File: src/rtl/hazard_stall_ctrl.sv
// ID-stage interlock: load-use, MULDIV RAW and MULDIV structural stalls.
// Also sequences the multi-cycle MULDIV unit and flags its writeback.
module hazard_stall_ctrl #(
    parameter int MD_LAT = 4
) (
    input  logic       clk,
    input  logic       reset,
    input  logic       id_valid,
    input  logic [4:0] rs_addr,
    input  logic [4:0] rt_addr,
    input  logic       rs_used,
    input  logic       rt_used,
    input  logic [4:0] ex_rd_addr,
    input  logic       ex_is_load,
    input  logic       ex_regwrite,
    input  logic       md_start,
    input  logic [4:0] md_rd_addr,
    output logic       stall,
    output logic       bubble,
    output logic       md_busy,
    output logic       md_done,
    output logic [4:0] md_wb_addr
);

    localparam int CW = $clog2(MD_LAT + 1);

    typedef enum logic [1:0] {
        IDLE,
        BUSY,
        DONE
    } state_t;

    state_t        state;
    state_t        state_nx;
    logic [CW-1:0] cnt;
    logic [CW-1:0] cnt_nx;
    logic [4:0]    pend;
    logic [4:0]    pend_nx;

    logic occupied;
    logic rs_lu;
    logic rt_lu;
    logic rs_md;
    logic rt_md;
    logic hz_lu;
    logic hz_md;
    logic hz_st;
    logic hold;

    assign occupied = (state != IDLE);

    assign rs_lu = rs_used & (rs_addr == ex_rd_addr);
    assign rt_lu = rt_used & (rt_addr == ex_rd_addr);
    assign hz_lu = ex_is_load & ex_regwrite
                 & (ex_rd_addr != 5'd0) & (rs_lu | rt_lu);

    assign rs_md = rs_used & (rs_addr == pend);
    assign rt_md = rt_used & (rt_addr == pend);
    assign hz_md = occupied & (pend != 5'd0) & (rs_md | rt_md);

    assign hz_st = md_start & occupied;

    assign hold = id_valid & (hz_lu | hz_md | hz_st);

    // Outputs are forced low while reset is held.
    assign stall      = ~reset & hold;
    assign bubble     = ~reset & hold;
    assign md_busy    = ~reset & occupied;
    assign md_done    = ~reset & (state == DONE);
    assign md_wb_addr = md_done ? pend : 5'd0;

    // MULDIV sequencing: accept, count latency, one-cycle writeback.
    always_comb begin
        state_nx = state;
        cnt_nx   = cnt;
        pend_nx  = pend;
        unique case (state)
            IDLE: begin
                if (id_valid & md_start & ~hold) begin
                    pend_nx  = md_rd_addr;
                    cnt_nx   = CW'(MD_LAT - 1);
                    state_nx = BUSY;
                end
            end
            BUSY: begin
                if (cnt == '0) begin
                    state_nx = DONE;
                end else begin
                    cnt_nx = cnt - CW'(1);
                end
            end
            DONE: begin
                state_nx = IDLE;
            end
            default: begin
                state_nx = IDLE;
            end
        endcase
    end

    // State register with synchronous reset; abandons any operation.
    always_ff @(posedge clk) begin
        if (reset) begin
            state <= IDLE;
            cnt   <= '0;
            pend  <= 5'd0;
        end else begin
            state <= state_nx;
            cnt   <= cnt_nx;
            pend  <= pend_nx;
        end
    end

endmodule

File: config.mk
export PLATFORM = ihp-sg13g2
export DESIGN_NAME = hazard_stall_ctrl
export DESIGN_NICKNAME = d
export VERILOG_FILES = /design/src/rtl/hazard_stall_ctrl.sv
export SDC_FILE = /design/constraint.sdc
export NUM_CORES = 1
export LEC_CHECK = 0
export ABC_AREA = 1
export BUFFER_PORTS_ARGS = -buffer_cell sg13g2_buf_2
export CAP_MARGIN = 20
export CORE_AREA = 25 25 88 91
export CTS_BUF_LIST = sg13g2_buf_4
export DETAILED_ROUTE_END_ITERATION = 10
export DIE_AREA = 0 0 113 116
export HOLD_SLACK_MARGIN = 0.1
export PLACE_DENSITY = 0.65
export SYNTH_ARGS = -nofsm -noshare
export SYNTH_HDL_FRONTEND = slang
export SYNTH_SLANG_ARGS = --single-unit
File: constraint.sdc
create_clock -name clk -period 2.52 [get_ports clk]
set_input_delay 0.504 -clock clk [delete_from_list [all_inputs] [get_ports clk]]
set_output_delay 0.504 -clock clk [all_outputs]
set_load 0.02 [all_outputs]
File: ihp-sg13g2_excerpts/config.mk
# Excerpt of ihp-sg13g2/config.mk
# A value set with ?= is a default, which the design's own settings replace.
export DONT_USE_CELLS += \
sg13g2_lgcp_1 \
sg13g2_sighold \
sg13g2_slgcp_1 \
sg13g2_dfrbp_2
export IO_PLACER_V ?= Metal2
export IO_PLACER_H ?= Metal3
export MIN_ROUTING_LAYER    ?= Metal2
export MAX_ROUTING_LAYER    ?= Metal5
File: ihp-sg13g2_excerpts/tech.lef
# Excerpt of ihp-sg13g2/lef/sg13g2_tech.lef
LAYER Metal2
  TYPE ROUTING ;
  DIRECTION VERTICAL ;
  PITCH 0.48 ;
  WIDTH 0.20 ;
END Metal2
LAYER Metal3
  TYPE ROUTING ;
  DIRECTION HORIZONTAL ;
  PITCH 0.42 ;
  WIDTH 0.20 ;
END Metal3
LAYER Metal4
  TYPE ROUTING ;
  DIRECTION VERTICAL ;
  PITCH 0.48 ;
  WIDTH 0.20 ;
END Metal4
LAYER Metal5
  TYPE ROUTING ;
  DIRECTION HORIZONTAL ;
  PITCH 0.42 ;
  WIDTH 0.20 ;
END Metal5
# Excerpt of ihp-sg13g2/lef/sg13g2_stdcell.lef
SITE CoreSite
  CLASS CORE ;
  SIZE 0.48 BY 3.78 ;
END CoreSite
File: ihp-sg13g2_excerpts/setRC.tcl
# Excerpt of ihp-sg13g2/setRC.tcl
# kohm/um and pF/um, for estimates until the routed wires are extracted.
set_layer_rc -layer Metal2 -resistance 2.53519E-03 -capacitance 1.69121E-04
set_layer_rc -layer Metal3 -resistance 1.54329E-03 -capacitance 1.82832E-04
set_layer_rc -layer Metal4 -resistance 6.31424E-04 -capacitance 1.66454E-04
set_layer_rc -layer Metal5 -resistance 6.84051E-04 -capacitance 8.57431E-05
set_wire_rc -signal -resistance 2.07259E-03 -capacitance 1.73072E-04
set_wire_rc -clock -resistance 2.48603E-03 -capacitance 1.44812E-04
File: ihp-sg13g2_excerpts/cells.lib
/* Excerpt of the cell library that the flow read, with its values unchanged. Cells: for some kinds
   of gate, the type with the most instances after synthesis of run 1. Some cells of the worst setup
   path after synthesis of run 1 are included. Some of that path's arcs have their delay table, in
   full. Other cells, attributes and tables are omitted. */
/* ihp-sg13g2/lib/sg13g2_stdcell_typ_1p20V_25C.lib */
library (sg13g2_stdcell_typ_1p20V_25C) {
  delay_model : table_lookup;
  capacitive_load_unit (1,pf);
  leakage_power_unit : "1pW";
  time_unit : "1ns";
  voltage_unit : "1V";
  input_threshold_pct_fall : 50;
  input_threshold_pct_rise : 50;
  nom_temperature : 25;
  nom_voltage : 1.2;
  output_threshold_pct_fall : 50;
  output_threshold_pct_rise : 50;
  slew_lower_threshold_pct_fall : 20;
  slew_lower_threshold_pct_rise : 20;
  slew_upper_threshold_pct_fall : 80;
  slew_upper_threshold_pct_rise : 80;
  operating_conditions (sg13g2_stdcell_typ_1p20V_25C) {
    process : 1;
    temperature : 25;
    voltage : 1.2;
  }
  lu_table_template (TIMING_DELAY_7x7ds1) {
    variable_1 : input_net_transition;
    variable_2 : total_output_net_capacitance;
  }
  cell (sg13g2_a21oi_1) {
    area : 9.072;
    cell_leakage_power : 114.477;
    pin (Y) {
      direction : "output";
      function : "!((A1*A2)+B1)";
      timing () {
        related_pin : "A1";
        timing_sense : negative_unate;
        timing_type : combinational;
        cell_rise (TIMING_DELAY_7x7ds1) {
          index_1 ("0.0186, 0.0966, 0.174, 0.3294, 0.6408, 1.263, 2.5074");
          index_2 ("0.001, 0.0234, 0.039, 0.0648, 0.108, 0.18, 0.3");
          values ( \
            "0.0469102, 0.178703, 0.268736, 0.417645, 0.666346, 1.08112, 1.77306", \
            "0.0726478, 0.211162, 0.301619, 0.450773, 0.700058, 1.11469, 1.80719", \
            "0.0867366, 0.238452, 0.33006, 0.479457, 0.728737, 1.14493, 1.8359", \
            "0.104241, 0.286579, 0.384197, 0.536899, 0.787412, 1.20277, 1.8944", \
            "0.123357, 0.362764, 0.476565, 0.644055, 0.90416, 1.32262, 2.015", \
            "0.142695, 0.469674, 0.613915, 0.814119, 1.10644, 1.5496, 2.25152", \
            "0.167298, 0.610371, 0.806202, 1.06678, 1.42268, 1.93598, 2.69387" \
          );
        }
      }
    }
    pin (A1) {
      direction : "input";
      capacitance : 0.00301392;
    }
    pin (A2) {
      direction : "input";
      capacitance : 0.00304949;
    }
    pin (B1) {
      direction : "input";
      capacitance : 0.00287829;
    }
  }
  cell (sg13g2_buf_1) {
    area : 7.2576;
    pin (X) {
      direction : "output";
      function : "A";
      timing () {
        related_pin : "A";
        timing_sense : positive_unate;
        timing_type : combinational;
        cell_rise (TIMING_DELAY_7x7ds1) {
          index_1 ("0.0186, 0.0966, 0.174, 0.3294, 0.6408, 1.263, 2.5074");
          index_2 ("0.001, 0.0234, 0.039, 0.0648, 0.108, 0.18, 0.3");
          values ( \
            "0.0497009, 0.115315, 0.158891, 0.230819, 0.350969, 0.551218, 0.884669", \
            "0.0829743, 0.149228, 0.192875, 0.26469, 0.385024, 0.585176, 0.91895", \
            "0.103788, 0.170779, 0.214343, 0.286279, 0.406452, 0.606907, 0.940268", \
            "0.132908, 0.202704, 0.246186, 0.317797, 0.437829, 0.63809, 0.971759", \
            "0.172056, 0.249008, 0.292117, 0.363637, 0.483223, 0.683356, 1.01661", \
            "0.224761, 0.315172, 0.358203, 0.429152, 0.5489, 0.747993, 1.08054", \
            "0.295565, 0.406667, 0.45348, 0.525325, 0.64542, 0.845755, 1.1786" \
          );
        }
      }
    }
    pin (A) {
      direction : "input";
      capacitance : 0.00226339;
    }
  }
  cell (sg13g2_dfrbpq_1) {
    area : 48.9888;
    cell_leakage_power : 510.516;
    pin (Q) {
      direction : "output";
      function : "IQ";
    }
    pin (CLK) {
      direction : "input";
      capacitance : 0.00276968;
    }
    pin (D) {
      direction : "input";
      capacitance : 0.00141962;
    }
    pin (RESET_B) {
      direction : "input";
      capacitance : 0.00508666;
    }
    ff (IQ,IQN) {
      clear : "RESET_B'";
      clocked_on : "CLK";
      next_state : "D";
    }
  }
  cell (sg13g2_inv_1) {
    area : 5.4432;
    cell_leakage_power : 63.0032;
    pin (Y) {
      direction : "output";
      function : "!(A)";
    }
    pin (A) {
      direction : "input";
      capacitance : 0.00286745;
    }
  }
  cell (sg13g2_nand2_1) {
    area : 7.2576;
    cell_leakage_power : 81.2456;
    pin (Y) {
      direction : "output";
      function : "!(A*B)";
      timing () {
        related_pin : "A";
        timing_sense : negative_unate;
        timing_type : combinational;
        cell_rise (TIMING_DELAY_7x7ds1) {
          index_1 ("0.0186, 0.0966, 0.174, 0.3294, 0.6408, 1.263, 2.5074");
          index_2 ("0.001, 0.0234, 0.039, 0.0648, 0.108, 0.18, 0.3");
          values ( \
            "0.022718, 0.0868603, 0.130096, 0.20142, 0.320847, 0.520133, 0.85146", \
            "0.0437056, 0.129513, 0.174291, 0.246105, 0.365471, 0.565524, 0.89649", \
            "0.0541793, 0.163308, 0.213434, 0.287968, 0.407899, 0.606988, 0.938816", \
            "0.0673349, 0.215685, 0.278617, 0.36541, 0.493274, 0.695091, 1.0268", \
            "0.0822709, 0.29173, 0.37664, 0.49014, 0.644312, 0.865312, 1.20561", \
            "0.0964593, 0.388683, 0.511224, 0.665425, 0.871485, 1.1448, 1.53076", \
            "0.10454, 0.507495, 0.681373, 0.905076, 1.19194, 1.56387, 2.05647" \
          );
        }
      }
    }
    pin (A) {
      direction : "input";
      capacitance : 0.00288593;
    }
    pin (B) {
      direction : "input";
      capacitance : 0.00297812;
    }
  }
  cell (sg13g2_nor2_1) {
    area : 7.2576;
    cell_leakage_power : 82.9235;
    pin (Y) {
      direction : "output";
      function : "!(A+B)";
    }
    pin (A) {
      direction : "input";
      capacitance : 0.00304068;
    }
    pin (B) {
      direction : "input";
      capacitance : 0.00291906;
    }
  }
}
-- Yosys cells after proc, flatten, opt, wreduce, memory -nomap -nowiden
Index checks and enable logic that the tools add are counted.
- register bits: 10
- output and inout port bits: 9
- input bits: 28
- word-level logic and storage cells: 51
- reduce and logical (&&, ||, !) cells: 9
- muxes and demuxes: 7
- eq/ne operators: 9
- add/sub/neg operators: 1
- bitwise logic cells: 22
- operators by type and width (kind ; count):
    $eq 5x5->1 ; 4
    $and 1x1->1 ; 16
    $reduce_bool 5->1 ; 2
    $mux 3 ; 2
    $ne 2x2->1 const B ; 3
    $pmux 3 s2 ; 1
    $mux 5 ; 1
    $mux 2 ; 2
    $or 1x1->1 ; 4
    $pmux 2 s2 ; 1
    $reduce_and 2->1 ; 2
    $reduce_bool 2->1 ; 2
    $logic_not 3->1 ; 1
    $reduce_and 3->1 ; 1
    $sub 3x1->3 const B ; 1
    $eq 2x1->1 const B ; 1
    $eq 2x2->1 const B ; 1
    $logic_not 2->1 ; 1
    $not 1->1 ; 2

-- Depth between registers and ports, before layout
Gate-level depths: netlist of run 1.
- depth in word-level cells: 11
- gate-level depth with buffers: 13

-- Worst setup path before layout of run 1
OpenSTA, ideal clock, no wires.
- path kind: in2out
- from: input rt_addr[3]
- to: output stall
- stages on the path: 11
- data required time: 2.016 ns
- arrival time: 1.237 ns
- setup slack: 0.779 ns
- cells stage by stage: inv_4 nand2_1 nand2_1 nor2_1 nand3_1 nand2_1 nand2_2 nand2_2 nand2_2 a21oi_1 buf_1
- cells in the longest elaborated chain, start to end: 8
- elaborated cells between the ends (all ways): 12
- those cells by class: eq/ne: 2; bitwise: 10
- RTL lines (element ; RTL line ; RTL):
    start, declared ; 10 ; input logic [4:0] rt_addr,
    $eq 5x5->1 (on tied branches) ; 53, 58 ;
    $and 1x1->1 (on tied branches) ; 53, 58 ;
    $or 1x1->1 (on tied branches) ; 55, 59 ;
    $and 1x1->1 (on tied branches) ; 55, 59 ;
    $or 1x1->1 * (2 in series) ; 63 ; assign hold = id_valid & (hz_lu | hz_md | hz_st);
    $and 1x1->1 * ; 63 ;
    $and 1x1->1 * ; -- ;
    end, declared ; 18 ; output logic stall,
Mark *: on every way between the ends. The rest lies on a longest branch, timed or not.

-- Final worst setup path of run 1
- from: input rt_addr[3]
- to: output stall
- cells in the longest elaborated chain, start to end: 8
- elaborated cells between the ends (all ways): 12
- those cells by class: eq/ne: 2; bitwise: 10
- RTL lines (element ; RTL line ; RTL):
    $eq 5x5->1 (on tied branches) ; 53, 58 ;
    $and 1x1->1 (on tied branches) ; 53, 58 ;
    $or 1x1->1 (on tied branches) ; 55, 59 ;
    $and 1x1->1 (on tied branches) ; 55, 59 ;
    $or 1x1->1 * (2 in series) ; 63 ;
    $and 1x1->1 * ; 63 ;
    $and 1x1->1 * ; 66 ; assign stall = ~reset & hold;
Marked as above.

-- The excerpt's cells in the synthesized netlist of run 1
- instances and area (cell ; count ; area (um2)):
    nand2_1 ; 20 ; 145.2
    nor2_1 ; 16 ; 116.1
    a21oi_1 ; 13 ; 117.9
    inv_1 ; 13 ; 70.8
    dfrbpq_1 ; 10 ; 489.9
    buf_1 ; 1 ; 7.3
    other types (16) ; 54 ; 582.4
    all cells ; 127 ; 1529.5

-- Cell delays on the worst setup path before layout of run 1
OpenSTA, ideal clock, no wires.
- path kind: in2out
- input arrival: 0.5040 ns
- arcs (cell ; arc ; edge in and out ; slew at the input (ns) ; output load (pF) ; arc delay (ns)):
    inv_4 ; A -> Y ; rise -> fall ; 0.0000 ; 0.0057 ; 0.0150
    nand2_1 ; A -> Y ; fall -> rise ; 0.0079 ; 0.0029 ; 0.0251
    nand2_1 ; A -> Y ; rise -> fall ; 0.0353 ; 0.0031 ; 0.0441
    nor2_1 ; A -> Y ; fall -> rise ; 0.0333 ; 0.0031 ; 0.0589
    nand3_1 ; B -> Y ; rise -> fall ; 0.0499 ; 0.0029 ; 0.0753
    nand2_1 ; B -> Y ; fall -> rise ; 0.0536 ; 0.0057 ; 0.0530
    nand2_2 ; A -> Y ; rise -> fall ; 0.0430 ; 0.0055 ; 0.0448
    nand2_2 ; A -> Y ; fall -> rise ; 0.0335 ; 0.0057 ; 0.0312
    nand2_2 ; A -> Y ; rise -> fall ; 0.0251 ; 0.0059 ; 0.0404
    a21oi_1 ; A1 -> Y ; fall -> rise ; 0.0320 ; 0.0223 ; 0.1777
    buf_1 ; A -> X ; rise -> rise ; 0.2090 ; 0.0200 ; 0.1677
- arrival time: 1.2372 ns
- data required time: 2.0160 ns
- setup slack: 0.7788 ns

==> flow_summary.toml, run 1 <==
[worst_setup_path]
cpPeakStageDelay_ns = 0.13
worstReg2RegStart = "pend[1]$_SDFFE_PP0P_"
crit_arrival_ns = 1.27
cp_num_buf_inv = 3
critPathSlowestCell = "buf_2"
crit_cells = 12
crit_path_cell_trace = "buf_2 -> inv_4 -> nand2_1 -> nand2_1 -> nor2_1 -> nand3_1 -> nand2_1 -> nand2_2 -> nand2_2 -> nand2_2 -> a21oi_1 -> buf_2"
rrSetupSlack_ns = 1.17
critPathLaunchType = "input pin"
crit_family = "simple AND/OR/NAND/NOR gates"
endpoint = "stall"
timing.rr.end = "pend[2]$_SDFFE_PP0P_"
path_max_fanout = 3
cp_data_required_time_ns = 2.02
r2r_cells = 14
worstSetupEndpointType = "primary output"
cp-startpoint = "rt_addr[3]"
path_class = "input pin to primary output"

[global_route]
grt_pass1_vias = 922
grt_util_all_layers = 0.03945
grt_max_degree = 9
antenna_found_initial = 0
grt_pass1_wl_mm = 5.724
overflow = 0

[clock_tree]
ctsHoldBuffers = 0
clock-sinks = 10
clockRootBuffer = "buf_4"
cts_setup_buffers = 0
cts_buffers = 3
ctsResizeCount = 0
cts.clk_slew.worst_paths_ns = 0.04
insertion_delay_ns = 0.17
tritoncts = "built"
h-tree-depth = 1
cts_max_path_buffers = 2

[synth]
syn_avg_cell_area_um2 = 12.04
synthDistinctLibCells = 22
yosysMostFrequentCell = "nand2_1"
synth_top_area_cell = "dfrbpq_1"
synth_warnings = 1
yosysSeqAreaShare = 0.3203
synth_top_area_share = 0.3203
synthFlopType = "dfrbpq_1"
syn_area_um2 = 1530
synthTopCellsByArea = "dfrbpq_1, nand2_1, xor2_1, a21oi_1, nor2_1"
synth-seq-cells = 10
synthCells = 127
synth_commonest_cells = "nand2_1, nor2_1, a21oi_1, inv_1, dfrbpq_1"

[timing]
skew_ns = 0.004703
drv_fanout = 0
worstMarginPinSlew_ns = 0.1637
maxSlewHeadroom = 0.9347
worst_hold_slack_ns = 0.2767
hold_viol = 0
max_freq_mhz = 564.5
fin_crit_sh = 0.7030
rsz0062_at_grt = "false"
finalSetupTns_ns = 0
maxSlewViolCount = 0
period_minus_slack_ns = 1.771
setup_viol = 0

[die]
die_x_um = 113
ios = 37
core_area_um2 = 4010
n_tap_cell = 0
die_h_um = 116
rows = 17
start_util = 0.3814
die-area_um2 = 13110

[pwr]
internal-power_mw = 0.3043
power_frac_clock = 0.201
seq_power_share = 0.607
p_sw_frac = 0.2064
ir_drop_mv = 2.917
combPwrFrac = 0.192
power_density_nw_per_um2 = 195.9
p_leak_nw = 132.5
p_sw_mw = 0.07914

[placed_design]
hpwl_mm = 3.288
gp_congestion = 0.5444
place_inst = 172
portBuffers = 36

[detailed_routing]
metal3WireLength_mm = 1.688
routedWlPerCell_um = 20.74
wl_metal2_mm = 1.765
drt_iter0_markers = 69
dr.pass1.iters = 4
detail_route.vias_per_cell = 5.057
dr_wl_metal4_um = 175
drc = 0
vias = 885
wl_mm = 3.629
ant_nets = 0

[cells_and_area]
instances_no_fill = 175
layout.nets = 205
fill_cells = 271
syn2layout_area_growth_pct = 28.00
antenna_cells = 0
drive_gt1_frac = 0.2914

[hold_path]
min_path_type = "flip-flop to flip-flop"

[job]
drv_cap = 0

[status]
status = "completed"
power by group through the flow:
stage                     Combinational [mW]  Sequential [mW]  Clock, mW
after floorplan                       0.0448            0.234          0
final                                 0.0737            0.233     0.0769
after CTS                             0.0737            0.233     0.0796
after detailed placement              0.0735            0.236          0
after global placement                0.0719            0.235          0
after global routing                  0.0838            0.234     0.0861
metrics by stage:
stage	worst slack (ns)	utilization	instance area, µm²	total power, mW
2_1_floorplan	0.7788	-	1595	0.2786
4_1_cts	0.7353	0.4882	1958	0.3863
3_5_place_dp	0.7391	0.4774	1914	0.3090
3_3_place_gp	0.7647	0.4774	1914	0.3071
6_report	0.7485	0.4882	1958	0.3835
5_1_grt	0.6508	0.4882	1958	0.4035
metal layers:
metal | global-route usage | vias up | part of all wire
Metal1 | - | 500 | -
Metal2 | 0.09423 | 363 | 0.49
Metal3 | 0.06047 | 22 | 0.47
Metal4 | 0.007032 | 0 | 0.048
Metal5 | 0 | - | 0
flip-flops by register name, summed over array words and instances, names as in the netlist:
signal and count:
state 2, pend 5, cnt 3
final cells by class:
| type | count | area (µm²) | area share |
|---|---|---|---|
| multi-input cells | 95 | 885.4 | 0.4523 |
| flip-flops and latches | 10 | 489.9 | 0.2502 |
| repair buffers | 38 | 341.1 | 0.1742 |
| inverters | 19 | 125.2 | 0.06395 |
| tie cells | 10 | 72.58 | 0.03707 |
| clock buffers | 3 | 43.55 | 0.02224 |
worst reg2reg max path: cells and delay by family, from the launching register on:
family          cells  stage delay (ns)
flops               1             0.25
compound gates      2             0.13
buf+inv             3             0.38
simple gates        9             0.47
worst min path at each step:
stage                               start  slack, ns  depth (start not counted)                     to
floorplan           state[1]$_SDFFE_PP0P_       0.25                          1  state[1]$_SDFFE_PP0P_
global placement    state[1]$_SDFFE_PP0P_       0.26                          1  state[1]$_SDFFE_PP0P_
detailed placement  state[1]$_SDFFE_PP0P_       0.26                          1  state[1]$_SDFFE_PP0P_
CTS                 state[1]$_SDFFE_PP0P_       0.28                          1  state[1]$_SDFFE_PP0P_
global route          cnt[2]$_SDFFE_PP0P_       0.30                          2    cnt[2]$_SDFFE_PP0P_
finish                cnt[2]$_SDFFE_PP0P_       0.28                          2    cnt[2]$_SDFFE_PP0P_
cell families (layout without fill, tap and decap cells):
kind of cell,after synthesis,after routing,share of synthesized area
and+or+nand+nor,64,64,0.3547
buffers and inverters,21,60,0.09609
AOI/OAI and AO/OA,20,20,0.1198
xor gates and xnor gates,11,11,0.1044
DFF,10,10,0.3203
other,1,10,0.004745
layout by cell type (no fill, tap or decap), drive strengths merged, types with 4 or more instances in the layout:
master | netlist | final
a21oi | 13 | 13
buf | 2 | 41
nor2b | 4 | 4
xor2 | 9 | 9
tiehi | 1 | 10
o21ai | 6 | 6
nand2b | 4 | 4
dfrbpq | 10 | 10
nor2 | 16 | 16
nor3 | 5 | 5
nand3 | 6 | 6
nand2 | 25 | 25
inv | 19 | 19
Note: power is estimated with default switching activity, not from simulation.
==> run 2, diff against run 1 <==
--- a/config.mk
+++ b/config.mk
@@ -5,7 +5,7 @@
 export SDC_FILE = /design/constraint.sdc
 export NUM_CORES = 1
 export LEC_CHECK = 0
-export ABC_AREA = 1
+export ABC_AREA = 0
 export BUFFER_PORTS_ARGS = -buffer_cell sg13g2_buf_2
 export CAP_MARGIN = 20
 export CORE_AREA = 25 25 88 91
@@ -13,7 +13,7 @@
 export DETAILED_ROUTE_END_ITERATION = 10
 export DIE_AREA = 0 0 113 116
 export HOLD_SLACK_MARGIN = 0.1
-export PLACE_DENSITY = 0.65
+export PLACE_DENSITY = 0.67
 export SYNTH_ARGS = -nofsm -noshare
 export SYNTH_HDL_FRONTEND = slang
 export SYNTH_SLANG_ARGS = --single-unit
==> constraint.sdc (replaced) <==
create_clock -name clk -period 1.69 [get_ports clk]
set_input_delay 0.338 -clock clk [delete_from_list [all_inputs] [get_ports clk]]
set_output_delay 0.338 -clock clk [all_outputs]
set_load 0.02 [all_outputs]
==> run 2 against run 1 <==
Against the previous run: register-to-register slack got worse by 0.54 ns; flip-flop and latch count unchanged; sequential power increased by 52%; utilization increased by 2.2 points; worst hold slack improved by 0.025 ns; non-clock buffer count increased by 1; critical endpoint unchanged; final area increased by 4.4%; synthesized cell count decreased by 10%; clock power increased by 48%; clock-buffer cell count unchanged; first-iteration DRC count increased by 10%; wire length increased by 6.3%.
==> flow_summary.toml, run 2 <==
[die]
core_area_um2 = 4010
n_tap_cell = 0
rows = 17
start_util = 0.4036
die-area_um2 = 13110
ios = 37
die_x_um = 113
die_h_um = 116

[pwr]
combPwrFrac = 0.207
power_frac_clock = 0.192
internal-power_mw = 0.4693
p_leak_nw = 129.0
power_density_nw_per_um2 = 288.7
p_sw_frac = 0.2048
ir_drop_mv = 2.543
seq_power_share = 0.600
p_sw_mw = 0.1209

[placed_design]
place_inst = 158
portBuffers = 36
gp_congestion = 0.5623
place_ws_ns = 0.1209
hpwl_mm = 3.379

[detailed_routing]
dr.pass1.iters = 4
wl_mm = 3.859
vias = 915
dr_wl_metal4_um = 23
ant_nets = 0
detail_route.vias_per_cell = 5.683
wl_metal2_mm = 2.029
routedWlPerCell_um = 23.97
drc = 0
metal3WireLength_mm = 1.806
drt_iter0_markers = 76

[synth]
syn_area_um2 = 1618
syn_avg_cell_area_um2 = 14.20
synthTopCellsByArea = "dfrbpq_1, xor2_1, and3_1, and2_1, a22oi_1"
synthFlopType = "dfrbpq_1"
synth_top_area_share = 0.3027
synthDistinctLibCells = 25
yosysSeqAreaShare = 0.3027
synthCells = 114
synth_top_area_cell = "dfrbpq_1"
yosysMostFrequentCell = "xor2_1"
synth_warnings = 1
synth_commonest_cells = "xor2_1, dfrbpq_1, and2_1"
synth-seq-cells = 10

[status]
status = "completed"

[clock_tree]
cts.clk_slew.worst_paths_ns = 0.04
tritoncts = "built"
cts_buffers = 3
clockRootBuffer = "buf_4"
clock-sinks = 10
cts_max_path_buffers = 2
ctsHoldBuffers = 0
ctsResizeCount = 0
h-tree-depth = 1
cts_setup_buffers = 0
insertion_delay_ns = 0.17

[timing]
worstMarginPinSlew_ns = 0.3134
maxSlewViolCount = 0
maxSlewHeadroom = 0.8750
hold_viol = 0
setup_viol = 0
period_minus_slack_ns = 1.587
max_freq_mhz = 630.1
rsz0062_at_grt = "false"
fin_crit_sh = 0.9391
setup_slack_ns = 0.1030
finalSetupTns_ns = 0
drv_fanout = 0
skew_ns = 0.002958

[cells_and_area]
largestRegisters = "pend: 5 flops, cnt: 3 flops, state: 2 flops"
syn2layout_area_growth_pct = 26.35
instances_no_fill = 161
regMostFlops = "pend"
final_common_cell = "buf_2"
final_cell_mix = "buf_2, xor2_1, dfrbpq_1, tiehi, and2_1"
drive_gt1_frac = 0.2547
largest_reg_flops = 5
antenna_cells = 0
layout.nets = 191

[hold_path]
min_path_type = "flip-flop to flip-flop"

[job]
drv_cap = 0

[worst_setup_path]
crit_path_cell_trace = "xor2_1 -> nor4_1 -> a22oi_1 -> o21ai_1 -> a21o_1 -> buf_2"
path_class = "flip-flop to primary output"
crit_arrival_ns = 1.25
critPathLaunchType = "flip-flop"
cp_data_required_time_ns = 1.35
critPathSlowestCell = "dfrbpq_1"
path_max_fanout = 5
worstSetupEndpointType = "primary output"
cpPeakStageDelay_ns = 0.24

[global_route]
grt_max_degree = 9
overflow = 0
grt_pass1_wl_mm = 5.875
antenna_found_initial = 0
grt_util_all_layers = 0.04070
grt_pass1_vias = 937
[run 2: changes by cell type in the layout (fill, tap and decap cells not counted), moves of 4 or more]
cell / change
nand2_1: -13
nor2_1: -12
a21oi_1: -10
inv_1: -10
and2_1: +9
xor2_1: +8
and3_1: +7
a22oi_1: +6
nand2_2: -5
nand3b_1: +5
o21ai_1: -4
[run 2: cell type report]
| cell class | count | area [µm²] |
|---|---|---|
| Clock buffer | 3 | 43.55 |
| Fill cell | 255 | 1965 |
| Timing Repair Buffer | 39 | 348.4 |
| Inverter | 3 | 16.33 |
| Multi-Input combinational cell | 96 | 1074 |
| Sequential cell | 10 | 489.9 |
| Tie cell | 10 | 72.58 |
[run 2: worst paths after layout]
check | startpoint | end | slack (ns) | depth (start not counted)
setup reg to reg | state[0]$_SDFFE_PP0P_ | cnt[1]$_SDFFE_PP0P_ | 0.63 | 4
hold reg to reg | cnt[2]$_SDFFE_PP0P_ | state[1]$_SDFFE_PP0P_ | 0.30 | 1
setup / recovery | pend[4]$_SDFFE_PP0P_ | stall | 0.10 | 6
hold / removal | cnt[2]$_SDFFE_PP0P_ | state[1]$_SDFFE_PP0P_ | 0.30 | 1
[run 2: layer usage]
metal / part of all wire / track usage
Metal5: 0 / 0
Metal3: 0.47 / 0.06299
Metal4: 0.0060 / 0
Metal2: 0.53 / 0.1037
[run 2: worst max-delay path, delay by kind of cell, from the launching register on]
kind                      cells  cell delay, ns
AOI/OAI and AO/OA             3            0.39
DFF                           1            0.24
and+or+nand+nor               1            0.22
buffers and inverters         1            0.10
xor gates and xnor gates      1            0.13
[run 2: power by group through the flow]
stage	Combinational [mW]	Clock [mW]	Sequential, mW
6_report	0.123	0.114	0.354
5_1_grt	0.136	0.127	0.356
2_1_floorplan	0.0783	0	0.354
3_3_place_gp	0.118	0	0.357
3_5_place_dp	0.121	0	0.358
4_1_cts	0.122	0.117	0.354
[run 2: per-stage QoR]
step	utilization	total power, mW	instance area [µm²]	hold slack, ns
finish	0.5100	0.5904	2045	0.3022
global route	0.5100	0.6186	2045	0.3215
CTS	0.5100	0.5929	2045	0.3002
detailed placement	0.4991	0.4786	2001	0.2929
global placement	0.4991	0.4756	2001	0.2892
floorplan	-	0.4319	1684	0.2696
[run 2: cell families after synthesis]
kind of cell | count (synthesis) | synth area share
AOI/OAI and AO/OA | 15 | 0.1007
and+or+nand+nor | 60 | 0.3745
other | 1 | 0.004485
buffers and inverters | 7 | 0.02915
DFF | 10 | 0.3027
xor gates and xnor gates | 21 | 0.1884
==> run 3, diff against run 2 <==
--- a/config.mk
+++ b/config.mk
@@ -8,12 +8,13 @@
 export ABC_AREA = 0
 export BUFFER_PORTS_ARGS = -buffer_cell sg13g2_buf_2
 export CAP_MARGIN = 20
-export CORE_AREA = 25 25 88 91
+export CELL_PAD_IN_SITES_DETAIL_PLACEMENT = 0
+export CELL_PAD_IN_SITES_GLOBAL_PLACEMENT = 1
+export CORE_UTILIZATION = 39
 export CTS_BUF_LIST = sg13g2_buf_4
 export DETAILED_ROUTE_END_ITERATION = 10
-export DIE_AREA = 0 0 113 116
 export HOLD_SLACK_MARGIN = 0.1
-export PLACE_DENSITY = 0.67
+export PLACE_DENSITY_LB_ADDON = 0.1
 export SYNTH_ARGS = -nofsm -noshare
 export SYNTH_HDL_FRONTEND = slang
 export SYNTH_SLANG_ARGS = --single-unit
==> run 3 against run 2 <==
Against the previous run: non-clock buffer count is 2 higher; via count rose by 0.98%; worst hold slack better by 0.00086 ns; flip-flop and latch count did not move; largest power group unchanged; highest routed layer unchanged.
==> flow_summary.toml, run 3 (synthesized netlist as in run 2, its figures left out) <==
[status]
status = "completed"

[pwr]
p_leak_nw = 119.5
ir_drop_mv = 3.371
p_total_mw = 0.5933
power_density_nw_per_um2 = 286.6

[die]
start_util = 0.4192
rows = 16
die_x_um = 99.42
ios = 37
die_h_um = 99.42
n_tap_cell = 0
die-area_um2 = 9884
core_area_um2 = 3861

[clock_tree]
insertion_delay_ns = 0.17
clock-sinks = 10
h-tree-depth = 1
clockRootBuffer = "buf_4"
tritoncts = "built"
ctsHoldBuffers = 0
cts_max_path_buffers = 2
cts.clk_slew.worst_paths_ns = 0.04
cts_buffers = 3

[detailed_routing]
dr_wl_metal4_um = 103
routedWlPerCell_um = 22.55
drt_iter0_markers = 66
dr.pass1.iters = 4
drc = 0
wl_mm = 3.676
wl_metal2_mm = 1.861
detail_route.vias_per_cell = 5.669
ant_nets = 0
metal3WireLength_mm = 1.712
vias = 924

[worst_setup_path]
rrSetupSlack_ns = 0.67
timing.rr.end = "cnt[1]$_SDFFE_PP0P_"
cp_data_required_time_ns = 1.35
crit_arrival_ns = 1.17
worstReg2RegStart = "state[0]$_SDFFE_PP0P_"
critPathLaunchType = "flip-flop"
worstSetupEndpointType = "primary output"
path_max_fanout = 5
path_class = "flip-flop to primary output"
r2r_cells = 4

[timing]
maxSlewHeadroom = 0.9070
setup_slack_ns = 0.1795
drv_fanout = 0
skew_ns = 0.003272
finalSetupTns_ns = 0
max_freq_mhz = 662.0
worstMarginPinSlew_ns = 0.2332
fin_crit_sh = 0.8938
maxSlewViolCount = 0
period_minus_slack_ns = 1.510
hold_viol = 0
setup_viol = 0
rsz0062_at_grt = "false"

[cells_and_area]
regMostFlops = "pend"
fill_cells = 242
syn2layout_area_growth_pct = 27.91
regArea_um2 = 489.9
multi_input_area_um2 = 1085
drive_gt1_frac = 0.2577
final_area_um2 = 2070
final_common_cell = "buf_2"
final_cell_mix = "buf_2, xor2_1, dfrbpq_1, tiehi, and2_1"
layout.nets = 193
antenna_cells = 0
largest_reg_flops = 5
largestRegisters = "pend: 5 flops, cnt: 3 flops, state: 2 flops"

[placed_design]
gp_congestion = 0.4972
hpwl_mm = 3.114
place_ws_ns = 0.1499
portBuffers = 36
place_area_um2 = 2016

[hold_path]
hold_depth = 1
min_path_type = "flip-flop to flip-flop"
min_to = "state[1]$_SDFFE_PP0P_"
hold_path_startpoint = "cnt[2]$_SDFFE_PP0P_"

[global_route]
grt_util_all_layers = 0.05585
antenna_found_initial = 0
overflow = 0
grt_max_degree = 9
grt_pass1_wl_mm = 5.947
grt_pass1_vias = 999

[job]
drv_cap = 0
## run 3: stage by stage
stage	hold WS, ns	utilization	instances
3_3_place_gp	0.2909	0.5221	160
3_5_place_dp	0.2907	0.5221	160
4_1_cts	0.3019	0.5334	163
5_1_grt	0.3296	0.5362	163
6_report	0.3030	0.5362	163
2_1_floorplan	0.2696	-	123
## run 3: area by class of cell
type                       count  area share
tie                           10     0.03506
sequential                    10      0.2366
clock buffer                   3     0.02103
inverter                       3    0.007888
timing repair buffer          41      0.1753
multi-input combinational     96      0.5241
## run 3: power by group
part / switching, mW / total (mW) / internal (mW)
clock: 0.0503 / 0.115 / 0.0651
sequential: 0.0137 / 0.354 / 0.340
combinational: 0.0592 / 0.124 / 0.0648
## run 3: metal layers
layer	up-vias	part of all wire	track usage
Metal1	496	-	-
Metal2	407	0.51	0.1418
Metal3	21	0.47	0.08699
Metal4	0	0.028	0.001524
Metal5	-	0	0
## run 3: how the worst max path moves through the flow
stage	start	end	slack [ns]	cells after the start
floorplan	rs_addr[2]	stall	0.28	6
global placement	rs_addr[1]	stall	0.17	7
detailed placement	rs_addr[1]	bubble	0.15	7
CTS	pend[4]$_SDFFE_PP0P_	bubble	0.13	6
global route	pend[0]$_SDFFE_PP0P_	bubble	0.01	6
finish	pend[4]$_SDFFE_PP0P_	bubble	0.18	6
## run 3: worst max-delay path, stage by stage, from the launching register on
cell and delay [ns]:
dfrbpq_1 0.23, xor2_1 0.13, nor4_2 0.16, a22oi_1 0.10, o21ai_1 0.13, a21o_1 0.14
buf_2 0.10
## run 3: what timing repair did
| item | in CTS | in global routing |
|---|---|---|
| resized for setup | 0 | 1 |
| setup buffers | 0 | 0 |
| setup endpoints to repair | 0 | 2 |
